$ cat src/rtl/ic_addr_router.sv
// Address router between one master and ND devices, with an optional error responder (IC_ADDR_ROUTER_ERR_EN).
// Latency: request path 0 cycles (combinational), response path 1 cycle through a one-entry register.
// Backpressure: m_gnt_o waits on trk_ready_i and the selected d_gnt_i; responses wait until the register is free.
module ic_addr_router #(
    parameter int              ND      = 3,
    parameter int              AW      = 32,
    parameter int              DW      = 32,
    parameter logic [ND*AW-1:0] D_BASE = {32'h4000_0000, 32'h0001_0000, 32'h0000_0000},
    parameter logic [ND*AW-1:0] D_MASK = {32'hFFFF_F000, 32'hFFFF_0000, 32'hFFFF_0000},
    parameter int              MAX_ERR = 4
) (
    input  logic                g_clk,
    input  logic                g_resetn,

    input  logic                m_req_i,
    output logic                m_gnt_o,
    input  logic                m_wen_i,
    input  logic [DW/8-1:0]     m_strb_i,
    input  logic [AW-1:0]       m_addr_i,
    input  logic [DW-1:0]       m_wdata_i,
    output logic                m_recv_o,
    input  logic                m_ack_i,
    output logic                m_error_o,
    output logic [DW-1:0]       m_rdata_o,

    output logic [ND-1:0]       d_req_o,
    input  logic [ND-1:0]       d_gnt_i,
    output logic                d_wen_o,
    output logic [DW/8-1:0]     d_strb_o,
    output logic [AW-1:0]       d_addr_o,
    output logic [DW-1:0]       d_wdata_o,
    input  logic [ND-1:0]       d_recv_i,
    output logic [ND-1:0]       d_ack_o,
    input  logic [ND-1:0]       d_error_i,
    input  logic [ND*DW-1:0]    d_rdata_i,

    output logic [ND:0]         trk_requests_o,
    output logic [ND:0]         trk_responses_o,
    input  logic [ND:0]         trk_rsp_gnt_i,
    input  logic                trk_ready_i
);

    logic [ND-1:0] hit;
    logic [ND-1:0] sel;
    logic          dev_gnt;
    logic          free;
    logic          capture;
    logic          src_vld;
    logic          src_err;
    logic [DW-1:0] src_dat;

    logic          rv_q, rv_d;
    logic          re_q, re_d;
    logic [DW-1:0] rd_q, rd_d;

`ifdef IC_ADDR_ROUTER_ERR_EN
    localparam int EW = $clog2(MAX_ERR + 1);

    logic [EW-1:0] err_pend_q, err_pend_d;
    logic          mapped;
    logic          err_acc;
    logic          err_cap;
    logic          err_vld;

    assign mapped  = |hit;
    assign err_acc = m_req_i & trk_ready_i & ~mapped & (err_pend_q < EW'(MAX_ERR));
    assign err_vld = (err_pend_q != '0);
    assign err_cap = capture & trk_rsp_gnt_i[ND];
`endif

    always_comb begin
        for (int i = 0; i < ND; i++) begin
            hit[i] = ((m_addr_i & D_MASK[i*AW +: AW]) == D_BASE[i*AW +: AW]);
        end
    end

    // Lowest matching index wins on overlapping windows.
    always_comb begin
        logic found;
        sel   = '0;
        found = 1'b0;
        for (int i = 0; i < ND; i++) begin
            if (!found && hit[i]) begin
                sel[i] = 1'b1;
                found  = 1'b1;
            end
        end
`ifndef IC_ADDR_ROUTER_ERR_EN
        if (!found) begin
            sel[ND-1] = 1'b1;
        end
`endif
    end

    assign d_req_o   = sel & {ND{m_req_i & trk_ready_i}};
    assign dev_gnt   = m_req_i & trk_ready_i & (|(d_gnt_i & sel));
    assign d_wen_o   = m_wen_i;
    assign d_strb_o  = m_strb_i;
    assign d_addr_o  = m_addr_i;
    assign d_wdata_o = m_wdata_i;

    always_comb begin
        src_vld = 1'b0;
        src_err = 1'b0;
        src_dat = '0;
        for (int i = 0; i < ND; i++) begin
            if (trk_rsp_gnt_i[i]) begin
                src_vld = src_vld | d_recv_i[i];
                src_err = src_err | d_error_i[i];
                src_dat = src_dat | d_rdata_i[i*DW +: DW];
            end
        end
`ifdef IC_ADDR_ROUTER_ERR_EN
        if (trk_rsp_gnt_i[ND]) begin
            src_vld = src_vld | err_vld;
            src_err = 1'b1;
        end
`endif
    end

    assign free    = ~rv_q | m_ack_i;
    assign capture = free & src_vld;
    assign d_ack_o = trk_rsp_gnt_i[ND-1:0] & {ND{free}};

    always_comb begin
        rv_d = rv_q;
        re_d = re_q;
        rd_d = rd_q;
        if (capture) begin
            rv_d = 1'b1;
            re_d = src_err;
            rd_d = src_dat;
        end else if (m_ack_i) begin
            rv_d = 1'b0;
        end
    end

    always_ff @(posedge g_clk) begin
        if (!g_resetn) begin
            rv_q <= 1'b0;
            re_q <= 1'b0;
            rd_q <= '0;
        end else begin
            rv_q <= rv_d;
            re_q <= re_d;
            rd_q <= rd_d;
        end
    end

    assign m_recv_o  = rv_q;
    assign m_error_o = re_q;
    assign m_rdata_o = rd_q;

`ifdef IC_ADDR_ROUTER_ERR_EN
    always_comb begin
        err_pend_d = err_pend_q;
        if (err_acc && !err_cap) begin
            err_pend_d = err_pend_q + EW'(1);
        end else if (!err_acc && err_cap) begin
            err_pend_d = err_pend_q - EW'(1);
        end
    end

    always_ff @(posedge g_clk) begin
        if (!g_resetn) begin
            err_pend_q <= '0;
        end else begin
            err_pend_q <= err_pend_d;
        end
    end

    assign m_gnt_o         = dev_gnt | err_acc;
    assign trk_requests_o  = {err_acc, sel & {ND{dev_gnt}}};
    assign trk_responses_o = capture ? trk_rsp_gnt_i : '0;
`else
    // The pseudo-device slot is absent, so its grant bit is deliberately ignored.
    logic unused_err_gnt;
    assign unused_err_gnt = trk_rsp_gnt_i[ND];

    assign m_gnt_o         = dev_gnt;
    assign trk_requests_o  = {1'b0, sel & {ND{dev_gnt}}};
    assign trk_responses_o = {1'b0, capture ? trk_rsp_gnt_i[ND-1:0] : {ND{1'b0}}};
`endif

endmodule

$ cat config.mk
export PLATFORM = ihp-sg13g2
export DESIGN_NAME = ic_addr_router
export DESIGN_NICKNAME = d
export VERILOG_FILES = /design/src/rtl/ic_addr_router.sv
export SDC_FILE = /design/constraint.sdc
export NUM_CORES = 1
export LEC_CHECK = 0
export BUFFER_PORTS_ARGS = -buffer_cell sg13g2_buf_4
export CAP_MARGIN = 20
export CORE_UTILIZATION = 25
export DETAILED_ROUTE_END_ITERATION = 7
export HOLD_SLACK_MARGIN = 0.08
export PLACE_DENSITY_LB_ADDON = 0.15
export SETUP_SLACK_MARGIN = 0.4
export SLEW_MARGIN = 20
export SYNTH_ARGS = -nofsm -noshare
export SYNTH_HDL_FRONTEND = slang
export SYNTH_SLANG_ARGS = --single-unit
$ cat constraint.sdc
create_clock -name g_clk -period 1.2 [get_ports g_clk]
set_clock_uncertainty 0.1 [all_clocks]
set_input_delay 0.24 -clock g_clk [delete_from_list [all_inputs] [get_ports g_clk]]
set_output_delay 0.24 -clock g_clk [all_outputs]
set_load 0.005 [all_outputs]
==> results.py, run 1 <==
metrics = {
    "cells_and_area": {
        "mostFrequentLayoutCell": "buf_4",
        "fin_area_mm2": 0.00895,
        "stdcell_count": 572,
        "antennaDiodeCount": 0,
        "layout_common_cells": "buf_4 (149), buf_8 (63), buf_1 (55)",
        "drive_gt1_share_pct": 51.2,
        "syn2layout_area_growth_pct": 92.4,
        "final_util_pct": 49.8,
        "layout.nets": 751,
    },
    "sta": {
        "maxSlewHeadroom_pct": 94.1,
        "drv_fanout": 0,
        "fin_crit_sh_pct": 105,
        "final_max_slew_viol_count": 0,
        "setup_viol": 9,
        "fin_crit_ns": 1.26,
        "setup_ws_ns": -0.0644,
        "fmaxAchievable_mhz": 791,
        "rsz0062_at_grt": "true",
        "worst_pin_slew_ns": 0.147,
        "final-hold-violation-count": 0,
    },
    "detailed_routing": {
        "firstDrtPassIters": 4,
        "routed-wl-metal4_um": 135,
        "ant_nets": 0,
        "post_drt_via_cell_ratio": 4.85,
        "vias": 2775,
        "drcViolationCount": 0,
        "drt-metal2-wl_um": 8060,
        "drtIter0Drc": 74,
        "wl_per_cell_um": 26.9,
        "wl_um": 15400,
        "wl_metal3_um": 7200,
    },
    "hold_path": {
        "min_to": "m_recv_o",
        "worstHoldStart": "trk_rsp_gnt_i[2]",
        "min_path_type": "in2reg",
        "min_path_cells": 4,
    },
    "placed_design": {
        "dp.cells": 519,
        "place_congestion": 0.582,
        "port_buffers": 191,
        "place_area_mm2": 0.00748,
        "post-place-ws_ns": -0.126,
        "hpwlAfterDp_um": 12400,
    },
    "setup_path": {
        "endpoint_kind": "primary output",
        "startpoint_type": "primary input",
        "r2r.worst_path.cells": 7,
        "rr_startpoint": "m_recv_o",
        "worstPathArrival_ns": 0.92,
        "r2r_end": "m_rdata_o[1]",
        "worst-setup-path-type": "in2out",
        "r2r_slack_ns": 0.11,
        "cp.required_ns": 0.86,
        "worstPathMaxFanout": 3,
    },
    "pwr": {
        "fin_total_pwr_mw": 3.50,
        "cellPowerDensity_mw_per_mm2": 391,
        "p_leak_nw": 667,
        "peakVddDrop_mv": 5.16,
    },
    "run": {
        "drv_cap": 0,
    },
    "global_routing": {
        "gr-total-overflow": 0,
        "grt_pass1_wl_um": 21700,
        "track_usage_pct": 6.68,
        "grt_pass1_vias": 3090,
        "grt_max_degree": 9,
        "antenna_found_initial": 0,
    },
    "clock_network": {
        "numCtsBuffers": 9,
        "cts.sinks": 34,
        "clock_latency_ns": 0.22,
        "cts_tree": "done",
        "ctsHoldBuffers": 0,
        "cts-root-buf": "buf_4",
        "clk_path_buf_depth": 2,
        "cts_htree_levels": 3,
        "clk_pin_slew_ns": 0.04,
    },
    "logic_synthesis": {
        "synth_top_area_cell": "dfrbpq_1",
        "syn_inst": 331,
        "synth_warnings": 1,
        "ys_ff_latch": 34,
        "yosys.area.top_type_share_pct": 35.8,
        "yosys-top-cells-area": "dfrbpq_1 (36%), buf_1 (13%), mux2_1 (13%)",
        "ys_seq_area_share_pct": 35.8,
        "synth_cell_type_count": 24,
        "synth_area_mm2": 0.00465,
        "avgSynthCellArea_um2": 14.1,
    },
    "die": {
        "rows": 35,
        "tap_cells": 0,
        "die_h_um": 171,
        "die_w_um": 171,
        "io_pins": 301,
        "initial_core_util_pct": 25.9,
        "core_area_mm2": 0.0180,
        "dieArea_mm2": 0.0294,
    },
    "run_status": {
        "violations": "negative setup slack",
        "status": "finished, violations left",
    },
}
[cell type report]
class	count	area [µm²]
clock inverters	6	32.7
tie cells	36	261
repair buffers	286	4570
inverters	5	27.2
flip-flops and latches	34	1730
fillers	1046	9020
clock buffers	9	131
multi-input cells	196	2200
[through the flow]
stage	hold WS, ns	TNS [ns]
2_1_floorplan	0.268	0
3_3_place_gp	0.274	-0.453
3_5_place_dp	0.277	-0.682
4_1_cts	0.175	-0.258
5_1_grt	0.185	-0.768
6_report	0.189	-0.175
[routing by layer]
metal	part of all wire, %	vias up	global-route usage [%]
Metal3	47	34	11.4
Metal1	-	1524	-
Metal5	0	-	0
Metal2	52	1217	15.5
Metal4	0.88	0	0.186
[synthesized netlist by cell type]
library cell	instances
a21o_1	1
a21oi_1	34
a22oi_1	34
and2_1	35
and3_1	1
buf_1	86
buf_16	3
buf_2	1
buf_4	1
buf_8	3
dfrbpq_1	34
inv_1	5
mux2_1	34
nand2_1	36
nand2b_1	2
nand3_1	1
nand3b_1	1
nand4_1	1
nor2_1	6
nor2b_1	2
nor3_1	5
nor4_1	3
tiehi	1
tielo	1
[registers in the layout, summed over array words and instances (netlist names)]
signal	count
m_rdata_o	32
m_error_o	1
m_recv_o	1
[how the worst max path moves through the flow]
stage                      from                  to  slack [ns]  depth (start not counted)
2_1_floorplan  trk_rsp_gnt_i[0]  trk_responses_o[0]        0.13                          6
3_3_place_gp       m_addr_i[31]   trk_requests_o[0]       -0.08                          6
3_5_place_dp       m_addr_i[31]   trk_requests_o[0]       -0.13                          6
4_1_cts            m_addr_i[30]             m_gnt_o       -0.07                          6
5_1_grt            m_addr_i[22]             m_gnt_o       -0.13                          6
6_report           m_addr_i[30]             m_gnt_o       -0.06                          6
[where the power goes]
| group | switching (mW) | internal [mW] |
|---|---|---|
| registers | 0.0555 | 1.70 |
| clock network | 0.292 | 0.290 |
| logic | 0.326 | 0.834 |
[critical path: stages]
cell and delay [ns]:
buf_16 0.06, nor4_2 0.16, nand4_1 0.13, buf_2 0.11
mux2_1 0.14, buf_4 0.09
[logic make-up after synthesis]
group / count (synthesis) / synth area share (%)
multiplexers: 34 / 13.3
buffers and inverters: 99 / 19.0
AND/OR/NAND/NOR: 93 / 16.8
flip-flops: 34 / 35.8
other: 2 / 0.312
AO/OA/AOI/OAI: 69 / 14.8
[timing repair]
action,in CTS,in global routing
gates resized for setup,112,31
pin swaps,4,1
setup buffers,23,15
setup endpoints to repair,86,90
No activity file was read; power rests on OpenSTA's default activity.
==> run 2, diff against run 1 <==
- CTS_CLUSTER_DIAMETER: default -> 80
- GPL_TIMING_DRIVEN: default -> 0
==> results.py, run 2 (same netlist as run 1, synthesis figures left out) <==
metrics = {
    "clock_network": {
        "clk_path_buf_depth": 2,
        "numCtsBuffers": 9,
        "clock_latency_ns": 0.23,
        "cts_tree": "done",
        "cts_htree_levels": 3,
        "cts.sinks": 34,
        "clk_pin_slew_ns": 0.05,
        "cts-root-buf": "buf_4",
        "ctsHoldBuffers": 0,
    },
    "sta": {
        "fin_tns_setup_ns": -4.80,
        "final-hold-violation-count": 0,
        "fin_crit_ns": 1.41,
        "fmaxAchievable_mhz": 711,
        "rsz0062_at_grt": "true",
        "drv_fanout": 0,
        "final_max_slew_viol_count": 0,
        "fin_crit_sh_pct": 117,
        "setup_ws_ns": -0.207,
        "hold_ws_ns": 0.197,
        "setup_viol": 35,
        "worst_pin_slew_ns": 0.192,
        "maxSlewHeadroom_pct": 92.4,
    },
    "placed_design": {
        "port_buffers": 240,
        "place_congestion": 0.623,
        "dp.cells": 622,
        "place_area_mm2": 0.00863,
        "post-place-ws_ns": -0.664,
        "hpwlAfterDp_um": 16000,
    },
    "detailed_routing": {
        "firstDrtPassIters": 4,
        "drtIter0Drc": 109,
        "drcViolationCount": 0,
        "wl_per_cell_um": 28.3,
        "wl_um": 19200,
        "ant_nets": 0,
        "post_drt_via_cell_ratio": 4.58,
        "vias": 3102,
    },
    "hold_path": {
        "worstHoldStart": "d_recv_i[2]",
        "min_path_type": "in2reg",
    },
    "die": {
        "dieArea_mm2": 0.0294,
        "die_h_um": 171,
        "io_pins": 301,
        "die_w_um": 171,
        "rows": 35,
        "tap_cells": 0,
        "core_area_mm2": 0.0180,
        "initial_core_util_pct": 25.9,
    },
    "setup_path": {
        "cp_cell_sequence": "nor2b_2, a21o_1, buf_8, buf_16, buf_1, buf_8, buf_8, buf_16, buf_16, buf_16, buf_16, mux2_1",
        "worstPathMaxFanout": 8,
        "rr_startpoint": "m_recv_o",
        "crit_cells": 12,
        "endpoint_kind": "register",
        "r2r_end": "m_rdata_o[10]",
        "startpoint_type": "register",
        "max_stage_delay_ns": 0.19,
        "critical-path-top-delay-family": "buffers and inverters",
        "crit_end": "m_rdata_o[10]",
        "cp_num_buf_inv": 9,
        "r2r_slack_ns": -0.21,
        "cp_slowest_cell": "dfrbpq_2",
        "worstPathArrival_ns": 1.42,
        "crit_path_frequent_cell": "buf_16",
        "startpoint": "m_recv_o",
        "r2r.worst_path.cells": 12,
        "cp.required_ns": 1.21,
        "worst-setup-path-type": "reg2reg",
    },
    "cells_and_area": {
        "syn2layout_area_growth_pct": 120,
        "antennaDiodeCount": 0,
        "mostFrequentLayoutCell": "buf_4",
        "stdcell_count": 677,
        "largest_reg_flops": 32,
        "final_util_pct": 56.9,
        "layout_common_cells": "buf_4 (197), buf_1 (107), buf_8 (68)",
        "drive_gt1_share_pct": 50.1,
        "fin_area_mm2": 0.0102,
        "layout.nets": 856,
    },
    "pwr": {
        "intPower_mw": 2.97,
        "peakVddDrop_mv": 5.76,
        "cellPowerDensity_mw_per_mm2": 363,
        "p_comb_share_pct": 36.8,
        "sw_frac_of_total_pct": 20.1,
        "fin_total_pwr_mw": 3.71,
        "power_frac_seq_pct": 47.3,
        "power_frac_clock_pct": 15.9,
        "switchingPower_mw": 0.744,
        "p_leak_nw": 609,
    },
    "run_status": {
        "violations": "negative setup slack",
        "status": "finished, violations left",
    },
    "run": {
        "drv_cap": 0,
    },
    "global_routing": {
        "antenna_found_initial": 0,
        "grt_pass1_wl_um": 26900,
        "gr-total-overflow": 0,
        "grt_pass1_vias": 3585,
        "track_usage_pct": 8.44,
        "grt_max_degree": 11,
    },
}
## run 2: layout make-up
type / instances / area (µm²)
Timing Repair Buffer: 297 / 4840
Multi-Input combinational cell: 196 / 2180
Fill cell: 982 / 7740
Buffer: 94 / 1030
Tie cell: 36 / 261
Clock buffer: 9 / 131
Clock inverter: 6 / 32.7
Sequential cell: 34 / 1720
Inverter: 5 / 27.2
## run 2: worst min path at each step
| stage | end | slack [ns] | cells past startpoint |
|---|---|---|---|
| 6_report | m_recv_o | 0.20 | 4 |
| 5_1_grt | m_recv_o | 0.17 | 4 |
| 4_1_cts | m_recv_o | 0.19 | 4 |
| 3_5_place_dp | m_rdata_o[5] | 0.27 | 2 |
| 3_3_place_gp | m_rdata_o[31] | 0.27 | 2 |
| 2_1_floorplan | m_error_o | 0.27 | 2 |
## run 2: routing by layer
metal   GRT usage, %  up-vias  routed length [µm]
Metal5             0        -                   0
Metal3          14.7       23                9290
Metal1             -     1740                   -
Metal4             0        0                 100
Metal2          19.4     1339                9800
## run 2: power groups by stage
stage               clock network [mW]  logic, mW  registers, mW
floorplan                            0      0.397           1.72
global placement                     0      0.991           1.72
detailed placement                   0       1.02           1.73
CTS                              0.618       1.29           1.75
global route                     0.680       1.45           1.76
finish                           0.591       1.37           1.75
## run 2: worst min-delay path: stages
cell	delay [ns]
buf_4	0.06
nand2_2	0.04
nand3b_1	0.09
and2_1	0.08
## run 2: what timing repair did
item                       4_1_cts  5_1_grt
gates resized for setup        119       40
pin swaps                        5        6
cloned                           0        0
setup endpoints to repair       86       93
setup buffers                   31        7
==> run 3, diff against run 2 <==
- PLACE_DENSITY_LB_ADDON: 0.15 -> 0.25
==> results.py, run 3 (same netlist as run 1, synthesis figures left out) <==
metrics = {
    "run_status": {
        "status": "finished, violations left",
        "violations": "negative setup slack",
    },
    "setup_path": {
        "worstPathArrival_ns": 1.07,
        "endpoint_kind": "primary output",
        "cp_cell_sequence": "nor2b_2, a21o_1, buf_8, buf_16, buf_16, buf_16, nor2_2, buf_8",
        "rr_startpoint": "m_recv_o",
        "crit_path_frequent_cell": "buf_16",
        "worstPathMaxFanout": 3,
        "critical-path-top-delay-family": "buffers and inverters",
        "cp_slowest_cell": "dfrbpq_2",
        "worst-setup-path-type": "reg2out",
        "r2r_end": "m_error_o",
        "r2r.worst_path.cells": 11,
        "cp_num_buf_inv": 5,
        "max_stage_delay_ns": 0.19,
        "cp.required_ns": 0.86,
        "crit_cells": 8,
        "r2r_slack_ns": -0.17,
        "startpoint_type": "register",
    },
    "cells_and_area": {
        "mostFrequentLayoutCell": "buf_4",
        "fillers": 989,
        "final_util_pct": 56.4,
        "drive_gt1_share_pct": 49.6,
        "layout.nets": 859,
        "layout_common_cells": "buf_4 (202), buf_1 (112), buf_8 (63)",
        "largest_reg_flops": 32,
        "syn2layout_area_growth_pct": 118,
        "antennaDiodeCount": 0,
    },
    "detailed_routing": {
        "wl_metal3_um": 9820,
        "firstDrtPassIters": 4,
        "post_drt_via_cell_ratio": 4.79,
        "drcViolationCount": 0,
        "routed-wl-metal4_um": 442,
        "drt-metal2-wl_um": 9720,
        "wl_um": 20000,
        "vias": 3258,
        "ant_nets": 0,
        "drtIter0Drc": 118,
        "wl_per_cell_um": 29.4,
    },
    "pwr": {
        "fin_total_pwr_mw": 3.70,
        "peakVddDrop_mv": 9.00,
        "cellPowerDensity_mw_per_mm2": 365,
        "p_leak_nw": 610,
    },
    "hold_path": {
        "min_path_type": "in2reg",
        "worstHoldStart": "d_rdata_i[83]",
        "min_path_cells": 4,
        "min_to": "m_rdata_o[19]",
    },
    "clock_network": {
        "cts.sinks": 34,
        "cts_htree_levels": 3,
        "cts-root-buf": "buf_4",
        "numCtsBuffers": 9,
        "cts_tree": "done",
        "clock_latency_ns": 0.22,
        "clk_pin_slew_ns": 0.04,
        "clk_path_buf_depth": 2,
    },
    "global_routing": {
        "gr-total-overflow": 0,
        "grt_pass1_vias": 3619,
        "grt_pass1_wl_um": 27300,
        "antenna_found_initial": 0,
        "track_usage_pct": 8.62,
        "grt_max_degree": 9,
    },
    "sta": {
        "hold_ws_ns": 0.203,
        "final_max_slew_viol_count": 0,
        "maxSlewHeadroom_pct": 91.5,
        "fin_crit_ns": 1.41,
        "fmaxAchievable_mhz": 709,
        "drv_fanout": 0,
        "setup_viol": 42,
        "rsz0062_at_grt": "true",
        "final-hold-violation-count": 0,
        "worst_pin_slew_ns": 0.213,
        "fin_tns_setup_ns": -4.61,
        "setup_ws_ns": -0.210,
        "fin_crit_sh_pct": 117,
    },
    "placed_design": {
        "hpwlAfterDp_um": 16600,
        "post-place-ws_ns": -0.665,
        "place_congestion": 0.645,
        "port_buffers": 240,
    },
    "die": {
        "die_w_um": 171,
        "initial_core_util_pct": 25.9,
        "rows": 35,
        "core_area_mm2": 0.0180,
        "io_pins": 301,
        "tap_cells": 0,
        "dieArea_mm2": 0.0294,
        "die_h_um": 171,
    },
    "run": {
        "drv_cap": 0,
    },
}
-- run 3: worst max-delay path by stage --
stage	end	from
6_report	trk_responses_o[0]	m_recv_o
2_1_floorplan	trk_responses_o[0]	trk_rsp_gnt_i[0]
5_1_grt	trk_responses_o[0]	m_recv_o
4_1_cts	trk_responses_o[0]	m_recv_o
3_5_place_dp	trk_responses_o[0]	m_ack_i
3_3_place_gp	m_gnt_o	m_addr_i[31]
-- run 3: worst min-delay path: cells and delay by family --
family,cells,cell delay [ns]
AND/OR/NAND/NOR,1,0.03
multiplexers,1,0.10
AO/OA/AOI/OAI,1,0.06
buffers and inverters,1,0.06
-- run 3: where the power goes --
part / switching [mW] / internal [mW] / total, mW
clock: 0.306 / 0.290 / 0.596
combinational: 0.395 / 0.954 / 1.35
sequential: 0.0550 / 1.70 / 1.75
total: 0.756 / 2.94 / 3.70
-- run 3: repair_timing --
action | CTS | global route
pin swaps | 5 | 3
hold buffers | 0 | 0
endpoints found under the setup margin | 88 | 91
setup buffers | 31 | 10
resized for setup | 110 | 36
-- run 3: metrics by stage --
step	area, µm²	cells
4_1_cts	9780	670
3_5_place_dp	8640	624
2_1_floorplan	5020	365
6_report	10100	680
5_1_grt	10100	680
3_3_place_gp	8500	605
-- run 3: metal layers --
layer   track usage (%)  vias up  part of all wire [%]
Metal5                0        -                     0
Metal4                0        0                   2.2
Metal3             15.7       49                    49
Metal2             19.0     1464                    49
Metal1                -     1745                     -
-- run 3: cell type report --
cell class	instances	area [µm²]	area share [%]
Multi-Input combinational cell	196	2180	21.5
Buffer	94	1030	10.1
Tie cell	36	261	2.58
Inverter	5	29.0	0.287
Sequential cell	34	1720	17.0
Timing Repair Buffer	300	4750	46.9
Clock buffer	9	131	1.29
Clock inverter	6	32.7	0.322
